`src/rtl/serial_add_ctrl.sv`:
```
// Bit-serial add/subtract engine: one full-adder cell is stepped LSB-first across
// WIDTH bit positions, sequenced by an IDLE/RUN/DONE FSM with valid/ready on both sides.
module serial_add_ctrl #(
  parameter int WIDTH = 8,
  parameter int CW    = $clog2(WIDTH)
) (
  input  logic             clk,
  input  logic             rst,
  input  logic             in_valid,
  output logic             in_ready,
  input  logic             op,
  input  logic [WIDTH-1:0] a,
  input  logic [WIDTH-1:0] b,
  input  logic             cin,
  output logic             out_valid,
  input  logic             out_ready,
  output logic [WIDTH-1:0] sum,
  output logic             cout,
  output logic             ovf,
  output logic             busy
);

  typedef enum logic [1:0] {
    IDLE = 2'd0,
    RUN  = 2'd1,
    DONE = 2'd2
  } state_t;

  state_t           state_r;
  state_t           state_s;
  logic [CW-1:0]    cnt_r;
  logic             c_r;
  logic [WIDTH-1:0] sha_r;
  logic [WIDTH-1:0] shb_r;
  logic [WIDTH-1:0] res_r;
  logic [WIDTH-1:0] sum_r;
  logic             cout_r;
  logic             ovf_r;
  logic             in_ready_r;
  logic             out_valid_r;
  logic             busy_r;
  logic [1:0]       fa_s;
  logic             last_s;
  logic             accept_s;

  // Returns {carry, sum} of a single half adder.
  function automatic logic [1:0] half_add(input logic x, input logic y);
    return {x & y, x ^ y};
  endfunction

  // Full adder built from two half adders; the two partial carries are ORed.
  function automatic logic [1:0] full_add(input logic x, input logic y, input logic ci);
    logic [1:0] h1;
    logic [1:0] h2;
    h1 = half_add(x, y);
    h2 = half_add(h1[0], ci);
    return {h1[1] | h2[1], h2[0]};
  endfunction

  // Adder cell, last-step detect, and next-state selection.
  always_comb begin
    state_s  = state_r;
    fa_s     = full_add(sha_r[0], shb_r[0], c_r);
    last_s   = (cnt_r == CW'(WIDTH - 1));
    accept_s = (state_r == IDLE) && in_valid;
    case (state_r)
      IDLE: begin
        if (in_valid) state_s = RUN;
        else          state_s = IDLE;
      end
      RUN: begin
        if (last_s) state_s = DONE;
        else        state_s = RUN;
      end
      DONE: begin
        if (out_ready) state_s = IDLE;
        else           state_s = DONE;
      end
      default: state_s = IDLE;
    endcase
  end

  // State register with handshake/status flags registered from the next state.
  always_ff @(posedge clk) begin
    if (rst) begin
      state_r     <= IDLE;
      in_ready_r  <= 1'b1;
      out_valid_r <= 1'b0;
      busy_r      <= 1'b0;
    end else begin
      state_r     <= state_s;
      in_ready_r  <= (state_s == IDLE);
      out_valid_r <= (state_s == DONE);
      busy_r      <= (state_s == RUN);
    end
  end

  // Operand shifters, carry flop and result registers.
  always_ff @(posedge clk) begin
    if (rst) begin
      cnt_r  <= '0;
      c_r    <= 1'b0;
      sha_r  <= '0;
      shb_r  <= '0;
      res_r  <= '0;
      sum_r  <= '0;
      cout_r <= 1'b0;
      ovf_r  <= 1'b0;
    end else begin
      case (state_r)
        IDLE: begin
          if (accept_s) begin
            sha_r <= a;
            shb_r <= op ? ~b : b;
            c_r   <= op ? 1'b1 : cin;
            cnt_r <= '0;
          end
        end
        RUN: begin
          sha_r <= {1'b0, sha_r[WIDTH-1:1]};
          shb_r <= {1'b0, shb_r[WIDTH-1:1]};
          res_r <= {fa_s[0], res_r[WIDTH-1:1]};
          c_r   <= fa_s[1];
          cnt_r <= cnt_r + CW'(1);
          if (last_s) begin
            // c_r here is the carry into the MSB cell.
            sum_r  <= {fa_s[0], res_r[WIDTH-1:1]};
            cout_r <= fa_s[1];
            ovf_r  <= c_r ^ fa_s[1];
          end
        end
        default: begin
        end
      endcase
    end
  end

  assign in_ready  = in_ready_r;
  assign out_valid = out_valid_r;
  assign busy      = busy_r;
  assign sum       = sum_r;
  assign cout      = cout_r;
  assign ovf       = ovf_r;

endmodule

```
`config.mk`:
```
export PLATFORM = asap7
export DESIGN_NAME = serial_add_ctrl
export DESIGN_NICKNAME = d
export VERILOG_FILES = /design/src/rtl/serial_add_ctrl.sv
export SDC_FILE = /design/constraint.sdc
export NUM_CORES = 1
export LEC_CHECK = 0
export ABC_AREA = 1
export BUFFER_PORTS_ARGS = -buffer_cell BUFx4_ASAP7_75t_R
export CORE_ASPECT_RATIO = 0.7
export CORE_MARGIN = 0.75
export CORE_UTILIZATION = 52
export CORNER = BC
export CTS_CLUSTER_SIZE = 40
export DETAILED_ROUTE_END_ITERATION = 12
export MAX_ROUTING_LAYER = M5
export PLACE_DENSITY = 0.81
export SLEW_MARGIN = 10
export SYNTH_ARGS = -nofsm -noshare
export SYNTH_HDL_FRONTEND = slang
export SYNTH_SLANG_ARGS = --single-unit
```
`constraint.sdc`:
```
# times in ps, capacitances in fF
create_clock -name clk -period 140 [get_ports clk]
set_input_delay 21 -clock clk [delete_from_list [all_inputs] [get_ports clk]]
set_output_delay 21 -clock clk [all_outputs]
set_load 2 [all_outputs]
```
==> results by group, run 1 <==
Run status
  • Run status: complete, but fails checks
  • Failing checks: negative setup slack

Job
  • Max Cap Viol: 0

Floorplan
  • Die area: just over 90 um2
  • Initial Utilization: 0.5433
  • Num ports: 35
  • Core Box Area: around 62 um2
  • Die Span X: 11.14 um
  • Die height: 8.249 um
  • Row count: 24

Logic synthesis
  • Syn_nets: between 200 and 300
  • Synthesized netlist cell count: between 200 and 300
  • FFs w/ async S/R, synth: 0
  • Main synth FF type: DFFHQNx1
  • Post-Syn Area per Cell: ~0.14 um2
  • Synth warn: 1
  • Flops & latches, synth: 40
  • Distinct cells, synth: 25
  • Sequential fraction of the synthesis area: 0.3447
  • Cell area after synthesis: around 34 um2

Worst setup path
  • Worst Setup End Kind: primary output
  • Worst path cell trace: BUFx6f > INVx11 > BUFx12f > BUFx6f
  • Crit start category: flop
  • R2R depth: 7
  • CP max stage cell: DFFHQNx1
  • Most used cell, CP: BUFx6f
  • Critical path peak fanout: 2
  • Worst EP arrival: between 100 and 150 ps
  • Worst Path Required: about 120 ps
  • Crit Path Class: reg2out
  • Crit-path max cell delay: around 46 ps

Finish
  • Final #Nets: around 350
  • Share of cells above drive strength 1: 0.3600
  • Most common cell after layout, fill and taps aside: AOI21x1
  • Diodes inserted: 0
  • Fill count: ~270
  • Area Overhead vs Synth: 28.48%
  • Commonest non-fill, non-tap cells in the layout: 52 x AOI21x1, 43 x INVx1, 39 x DFFHQNx1
  • Final Util: 0.6980

STA
  • Final period util: 1.096
  • Fmax: 6519 MHz
  • Min Tclk post-route: 153.4 ps
  • Setup TNS: -285.4 ps
  • Relative slew slack: 0.8507
  • Final Hold Fails: 0
  • RSZ-0062 raised after global routing: yes
  • Setup ws final: -13.41 ps
  • Final slew viol count: 0
  • # setup viols final: 37
  • Worst-Margin Slew: 47.77 ps
  • Clock skew: 3.271 ps

Power and ir drop
  • Seq pwr share: 0.506
  • Clock Power Share: 0.237
  • Switching share of power: 0.2983
  • Leakage: ~28 nW
  • Logic pwr share: 0.257
  • Max VDD drop: just under 7000 uV
  • Psw: about 280 uW
  • Power Internal: about 660 uW
  • PD cells: about 22000 mW/mm2

Global routing
  • First-pass GRT wire length: roughly 1000 um
  • M2 usage: 0.1929
  • Grt peak-use layer: M2
  • GRT Resource Usage Total: 0.1075
  • Aggregate global routing overflow: 0
  • GR Util M4: 0.02118
  • Pin count of the biggest net entering global routing: 14
  • Vias in the first global route: roughly 2200
  • GRT M3 Usage: 0.1606

Worst hold path
  • Worst hold-check path type: in2reg
  • Hold Crit Depth: 4

Routing
  • First-pass detailed-route iteration total: 3
  • DRT Wirelength: slightly below 600 um
  • DRT iter0 DRCs: 54
  • Routed vias: roughly 2300
  • Routed len/inst: about 1.5 um
  • # DRC: 0
  • Drt via density: about 6.1
  • Post-DRT Antenna Nets: 0

Clocking
  • H-Tree Depth: 2
  • Worst-path clk slew: around 26 ps
  • Clk sinks: 40
  • CTS root buf: BUFx2
  • TritonCTS clock tree: done
  • Clock Latency Late Sink: roughly 40 ps
  • Clock Tree Buf Depth: 2
  • Total CTS buffers: 5

Placed design
  • I/O Buffers: 34
  • Post-Place Setup Slack: -5.234 ps
  • Routability Congestion: 0.5483
  • Post-DP HPWL: between 400 and 500 um
[cell type report]
| class | instances | area, um2 | share of cell area |
|---|---|---|---|
| Inverter | 47 | 2.304 | 0.05298 |
| Timing Repair Buffer | 85 | 9.317 | 0.2143 |
| Clock buffer | 7 | 0.5978 | 0.01375 |
| Multi-Input combinational cell | 146 | 18.18 | 0.4182 |
| Tap cell | 48 | 1.400 | 0.03219 |
| Sequential cell | 40 | 11.68 | 0.2686 |
[power by group through the flow]
stage	clock network (mW)	logic [mW]	registers, mW
after global routing	0.239	0.252	0.476
final	0.222	0.241	0.474
after floorplan	0	0.158	0.488
after CTS	0.224	0.236	0.474
after detailed placement	0	0.214	0.491
after global placement	0	0.212	0.490
[cell families after synthesis]
group	count (synthesis)	share of synthesized area
adder cells (fa/ha/maj)	1	0.006032
buffers and inverters	64	0.1215
AO/OA/AOI/OAI	79	0.2650
XOR/XNOR	9	0.04265
flip-flops	40	0.3447
AND/OR/NAND/NOR	57	0.2202
[per-layer routing]
| layer | share of wire | routed length (um) |
|---|---|---|
| M3 | 0.47 | 274 |
| M6 | 0 | 0 |
| M5 | 0.042 | 24 |
| M2 | 0.42 | 242 |
| M7 | 0 | 0 |
| M4 | 0.062 | 36 |
[stage by stage]
step / hold WS (ps) / cell area [um2] / instances / power [mW]
2_1_floorplan: 25.29 / 33.90 / 250 / 0.6462
3_3_place_gp: 37.79 / 40.34 / 346 / 0.7022
3_5_place_dp: 38.37 / 40.34 / 346 / 0.7050
4_1_cts: 0.1157 / 43.04 / 370 / 0.9342
5_1_grt: 7.760 / 43.48 / 373 / 0.9661
6_report: 10.04 / 43.48 / 373 / 0.9372
[state kept, by name (all words and copies together), names as in the netlist]
signal    flops
busy          1
c_r           1
cnt_r         3
cout          1
in_ready      1
ovf           1
res_r         7
sha_r         8
shb_r         8
state_r       1
sum           8
[worst paths after layout]
kind | end | slack [ps] | startpoint
worst max-delay path | out_valid | -13 | state_r[1]
worst max register to register | ovf | -12 | state_r[1]
worst min-delay path | cnt_r[2] | 10 | in_valid
worst min register to register | res_r[1] | 39 | res_r[2]
[timing repair]
item / in CTS / in global routing
setup endpoints to repair: 15 / 42
cloned: 2 / 2
endpoints found under the hold margin: 7 / 1
pin swaps: 9 / 4
setup buffers: 8 / 0
hold buffers: 7 / 1
gates resized for setup: 21 / 6
[synth_stat cells, drive strengths merged, types with 2 or more instances]
| cell | number | area, um2 |
|---|---|---|
| XOR2 | 9 | 1.443 |
| DFFHQN | 40 | 11.66 |
| NAND3 | 12 | 2.187 |
| AOI21 | 52 | 6.065 |
| NOR3 | 15 | 2.406 |
| AND2 | 2 | 0.1750 |
| OAI21 | 15 | 1.750 |
| NOR2 | 6 | 0.6415 |
| AO21 | 10 | 0.8748 |
| BUF | 17 | 1.837 |
| NAND2 | 22 | 2.041 |
| INV | 47 | 2.274 |
[worst max-delay path: cells and delay by family, from the launching register on]
kind / cells / cell delay, ps
flops: 1 / 46
buf+inv: 4 / 46
Note: power is estimated with default switching activity, not from simulation.
==> run 2: changes to the inputs <==
--- a/config.mk
+++ b/config.mk
@@ -17,2 +17,3 @@
 export PLACE_DENSITY = 0.81
+export RECOVER_POWER = 50
 export SLEW_MARGIN = 10
--- a/constraint.sdc
+++ b/constraint.sdc
@@ -4,2 +4,2 @@
 set_output_delay 21 -clock clk [all_outputs]
-set_load 2 [all_outputs]
+set_load 1 [all_outputs]
==> results by group, run 2 (same netlist as run 1, synthesis figures left out) <==
STA
  • Setup TNS: -260.7 ps (+24.71 ps)
  • Final slew viol count: 0 (unchanged)
  • # setup viols final: 38 (+2.7%)
  • Clock skew: 3.554 ps (+0.2830 ps)
  • Final Hold Fails: 0 (unchanged)
  • RSZ-0062 raised after global routing: yes
  • Min Tclk post-route: 153.4 ps (-0.01030 ps)
  • WHS: 8.126 ps (-1.918 ps)
  • Final period util: 1.096 (about the same)
  • Worst-Margin Slew: 47.24 ps (-0.5300 ps)
  • Relative slew slack: 0.8524 (+0.001656)
  • Setup ws final: -13.40 ps (+0.01030 ps)
  • Fmax: 6519 MHz (about the same)

Finish
  • Final #Nets: 346 (-0.57%)
  • Diodes inserted: 0 (unchanged)
  • Area Overhead vs Synth: 28.95%
  • Most common cell after layout, fill and taps aside: AOI21x1
  • Commonest non-fill, non-tap cells in the layout: 52 x AOI21x1, 42 x INVx1, 39 x DFFHQNx1
  • Final Cell Area: 43.64 um2 (+0.37%)
  • Share of cells above drive strength 1: 0.3580 (-0.001975)
  • Finished Layout Cells: 372 (-0.27%)

Worst setup path
  • Worst Path Required: 119 ps (about the same)
  • Worst setup startpoint: state_r[1]
  • R2r setup slk: -13 ps (about the same)
  • CP bufs+invs: 4 (unchanged)
  • Critical path peak fanout: 2 (unchanged)
  • Levels on crit path: 4 (unchanged)
  • Crit Path Class: reg2out
  • Reg2reg start: state_r[1]
  • R2R depth: 7 (unchanged)
  • Crit path to: out_valid
  • Worst EP arrival: 132 ps (about the same)
  • Worst Setup End Kind: primary output
  • Crit-path max cell delay: 45 ps (about the same)
  • Worst path cell trace: BUFx6f > INVx11 > BUFx12f > BUFx6f
  • Crit start category: flop
  • Delay-heaviest family, CP: buffers and inverters
  • Most used cell, CP: BUFx6f
  • CP max stage cell: DFFHQNx1
  • R2r endpoint: sha_r[5]

Clocking
  • Clk sinks: 40 (unchanged)
  • H-Tree Depth: 2 (unchanged)
  • Clock Tree Buf Depth: 2 (unchanged)
  • Worst-path clk slew: 27 ps (about the same)
  • CTS root buf: BUFx2
  • Clock Latency Late Sink: 40 ps (about the same)
  • Total CTS buffers: 5 (unchanged)
  • TritonCTS clock tree: done

Placed design
  • I/O Buffers: 34 (unchanged)
  • Placed Cells: 347 (+0.29%)
  • Post-DP HPWL: 432.7 um (+2.1%)
  • Area after DPL: 40.61 um2 (+0.65%)
  • Routability Congestion: 0.5848 (+6.7%)

Routing
  • First-pass detailed-route iteration total: 3 (unchanged)
  • Routed len/inst: 1.508 um (-2.7%)
  • Routed vias: 2265 (-0.66%)
  • # DRC: 0 (unchanged)
  • Post-DRT Antenna Nets: 0 (unchanged)
  • DR WL M3: 247 um (-9.9%)
  • DRT Wirelength: 561 um (-2.9%)
  • M2 WL: 252 um (+4.1%)
  • Drt via density: 6.089 (-0.39%)
  • M4 Wirelength: 42 um (+17%)
  • DRT iter0 DRCs: 51 (-5.6%)

Floorplan
  • Num ports: 35 (unchanged)
  • Row count: 24 (unchanged)
  • Core Box Area: 62.29 um2 (unchanged)
  • Die Span X: 11.14 um (unchanged)
  • Die area: 91.90 um2 (unchanged)
  • Initial Utilization: 0.5433 (unchanged)
  • Die height: 8.249 um (unchanged)

Global routing
  • GRT Resource Usage Total: 0.1076 (+0.0001135)
  • Vias in the first global route: 2192 (+0.23%)
  • First-pass GRT wire length: 978 um (+0.51%)
  • Aggregate global routing overflow: 0 (unchanged)
  • Pin count of the biggest net entering global routing: 14 (unchanged)

Power and ir drop
  • Psw: 284.7 uW (+1.8%)
  • Seq pwr share: 0.464 (-0.042)
  • Max VDD drop: 6387 uV (-7.1%)
  • Leakage: 28.32 nW (+0.47%)
  • Clock Power Share: 0.301 (+0.064)
  • Switching share of power: 0.2784 (-0.01989)
  • PD cells: 23430 mW/mm2 (+8.7%)
  • Power Internal: 737.8 uW (+12%)
  • Total power: 1.022 mW (+9.1%)
  • Logic pwr share: 0.235 (-0.022)

Job
  • Max Cap Viol: 0 (unchanged)

Run status
  • Failing checks: negative setup slack
  • Run status: complete, but fails checks

Worst hold path
  • Worst hold-check path type: in2reg
## run 2: cell count changes in the layout (fill, tap and decap cells not counted), sizes merged
cell / before / now
BUF: 92 / 91
## run 2: worst register-to-register path: cells and delay by family, from the launching register on
kind	cells	stage delay, ps
buffers and inverters	4	58
and+or+nand+nor	1	20
AOI/OAI and AO/OA	2	20
DFF	1	45
## run 2: final cells by class
class                           instances  area [um2]
Fill cell                             290       18.65
Timing Repair Buffer                   83       9.185
Inverter                               47       2.304
Clock buffer                            8      0.9477
Sequential cell                        40       11.68
Multi-Input combinational cell        146       18.12
Tap cell                               48       1.400
## run 2: timing repair
item / in CTS / in global routing
resized for setup: 19 / 4
endpoints found under the hold margin: 8 / 0
hold buffers: 8 / 0
endpoints found under the setup margin: 22 / 42
setup buffers: 8 / 0
cloned: 1 / 0
pin swaps: 6 / 4
## run 2: worst min path at each step
stage | from | to | slack, ps | cells past startpoint
after floorplan | a[4] | sha_r[4] | 25 | 2
after global placement | res_r[2] | res_r[1] | 38 | 1
after detailed placement | res_r[2] | res_r[1] | 38 | 1
after CTS | in_valid | cnt_r[2] | 7 | 4
after global routing | rst | sum[3] | 8 | 3
final | in_valid | cnt_r[2] | 8 | 4
## run 2: routing by layer
layer  vias to the layer above  track usage  part of all wire
M1                         934            -                 -
M2                        1197       0.2099              0.45
M3                         105       0.1457              0.44
M4                          29      0.02471             0.075
M5                           0      0.02536             0.032
M6                           0            -                 0
M7                           -            -                 0
## run 2: power groups by stage
stage               Sequential (mW)  Combinational (mW)  Clock (mW)
floorplan                     0.488               0.157           0
global placement              0.491               0.218           0
detailed placement            0.491               0.221           0
CTS                           0.474               0.240       0.312
global route                  0.476               0.251       0.322
finish                        0.475               0.240       0.308
## run 2: through the flow
step	utilization	setup WS, ps
3_5_place_dp	0.6519	-6.327
3_3_place_gp	0.6519	-3.578
4_1_cts	0.6985	-13.88
5_1_grt	0.7006	-18.25
2_1_floorplan	-	-9.117
6_report	0.7006	-13.40
==> run 3: changes to the inputs <==
- TNS_END_PERCENT: not set -> 50
==> results by group, run 3 (same netlist as run 1, synthesis figures left out) <==
Run status
  • Run status: complete, but fails checks
  • Failing checks: negative setup slack

Worst setup path
  • Worst setup startpoint: state_r[1]
  • Critical path peak fanout: 2 (unchanged)
  • Worst EP arrival: 132 ps (about the same)
  • Crit start category: flop
  • Worst Path Required: 119 ps (about the same)
  • Worst Setup End Kind: primary output
  • Crit Path Class: reg2out
  • Reg2reg start: state_r[1]

Placed design
  • Post-DP HPWL: 432.7 um (unchanged)
  • Area after DPL: 40.61 um2 (unchanged)
  • I/O Buffers: 34 (unchanged)
  • Routability Congestion: 0.5848 (unchanged)

Clocking
  • CTS root buf: BUFx2
  • Clk sinks: 40 (unchanged)
  • Worst-path clk slew: 26 ps (about the same)
  • Total CTS buffers: 5 (unchanged)
  • TritonCTS clock tree: done
  • Clock Latency Late Sink: 40 ps (about the same)
  • H-Tree Depth: 2 (unchanged)
  • Clock Tree Buf Depth: 2 (unchanged)

Finish
  • Fill count: 291 (+0.34%)
  • Final Util: 0.6997 (-0.0009370)
  • Diodes inserted: 0 (unchanged)
  • Final Cell Area: 43.58 um2 (-0.13%)
  • Multi-input gate area in the final layout: 18.06 um2 (-0.32%)
  • Final #Nets: 346 (unchanged)
  • Share of cells above drive strength 1: 0.3549 (-0.003086)
  • Register area: 11.68 um2 (unchanged)
  • Area Overhead vs Synth: 28.78%
  • Most common cell after layout, fill and taps aside: AOI21x1
  • Commonest non-fill, non-tap cells in the layout: 52 x AOI21x1, 42 x INVx1, 39 x DFFHQNx1

Global routing
  • Aggregate global routing overflow: 0 (unchanged)
  • First-pass GRT wire length: 978 um (unchanged)
  • Pin count of the biggest net entering global routing: 14 (unchanged)
  • Vias in the first global route: 2198 (+0.27%)
  • GRT Resource Usage Total: 0.1076 (unchanged)

Routing
  • DRT Wirelength: 562 um (+0.18%)
  • First-pass detailed-route iteration total: 3 (unchanged)
  • # DRC: 0 (unchanged)
  • Routed len/inst: 1.511 um (+0.18%)
  • Post-DRT Antenna Nets: 0 (unchanged)
  • Drt via density: 6.086 (about the same)
  • DRT iter0 DRCs: 56 (+9.8%)
  • Routed vias: 2264 (-0.044%)

Floorplan
  • Initial Utilization: 0.5433 (unchanged)
  • Die height: 8.249 um (unchanged)
  • Die Span X: 11.14 um (unchanged)
  • Num ports: 35 (unchanged)
  • Die area: 91.90 um2 (unchanged)
  • Row count: 24 (unchanged)
  • Core Box Area: 62.29 um2 (unchanged)

STA
  • Setup TNS: -249.5 ps (+11.13 ps)
  • Fmax: 6524 MHz (about the same)
  • RSZ-0062 raised after global routing: yes
  • WHS: 8.472 ps (+0.3453 ps)
  • Final period util: 1.095 (about the same)
  • Setup ws final: -13.27 ps (+0.1267 ps)
  • # setup viols final: 35 (-7.9%)
  • Min Tclk post-route: 153.3 ps (-0.1267 ps)
  • Relative slew slack: 0.8524 (unchanged)
  • Worst-Margin Slew: 47.24 ps (unchanged)
  • Final slew viol count: 0 (unchanged)
  • Clock skew: 3.554 ps (+0.0001300 ps)
  • Final Hold Fails: 0 (unchanged)

Power and ir drop
  • Max VDD drop: 6386 uV (about the same)
  • Leakage: 28.25 nW (-0.24%)
  • PD cells: 23440 mW/mm2 (about the same)
  • Total power: 1.022 mW (about the same)

Worst hold path
  • Hold wc startpoint: in_valid
  • Worst hold-check path type: in2reg

Job
  • Max Cap Viol: 0 (unchanged)
[run 3: where the power goes]
part / switching (mW) / internal, mW
Clock: 0.145 / 0.162
Sequential: 0.0192 / 0.455
Combinational: 0.119 / 0.120
Total: 0.284 / 0.738
[run 3: path summary, 6_finish.rpt]
path | cells after the start | to | slack (ps)
setup reg to reg | 7 | sha_r[5] | -12
setup / recovery | 4 | out_valid | -13
hold / removal | 4 | cnt_r[2] | 8
hold reg to reg | 1 | res_r[6] | 35
[run 3: metrics by stage]
step | cells | setup WS, ps
3_5_place_dp | 347 | -6.327
3_3_place_gp | 347 | -3.578
6_report | 372 | -13.27
5_1_grt | 372 | -18.23
2_1_floorplan | 250 | -9.117
4_1_cts | 372 | -13.88
[run 3: cell type report]
class	count	share of cell area
clock buffer	8	0.02175
timing repair buffer	83	0.2108
sequential	40	0.2680
tap	48	0.03212
inverter	47	0.05286
multi-input combinational	146	0.4145
[run 3: routing by layer]
layer	routed length, um	GRT usage	up-vias
M3	248	0.1464	103
M6	0	-	0
M1	-	-	934
M4	41	0.02471	29
M7	0	-	-
M5	18	0.02536	0
M2	254	0.2091	1198
[run 3: timing repair]
action,4_1_cts,5_1_grt
setup buffers,8,0
hold buffers,8,0
gates cloned,1,0
gates resized for setup,16,6
pin swaps,6,3
setup endpoints to repair,22,42
endpoints found under the hold margin,8,0
[run 3: worst max-delay path, cell delays in order, from the launching register on]
cell and delay (ps):
DFFHQNx1 45, BUFx6f 18, INVx11 5, BUFx12f 12, BUFx6f 11
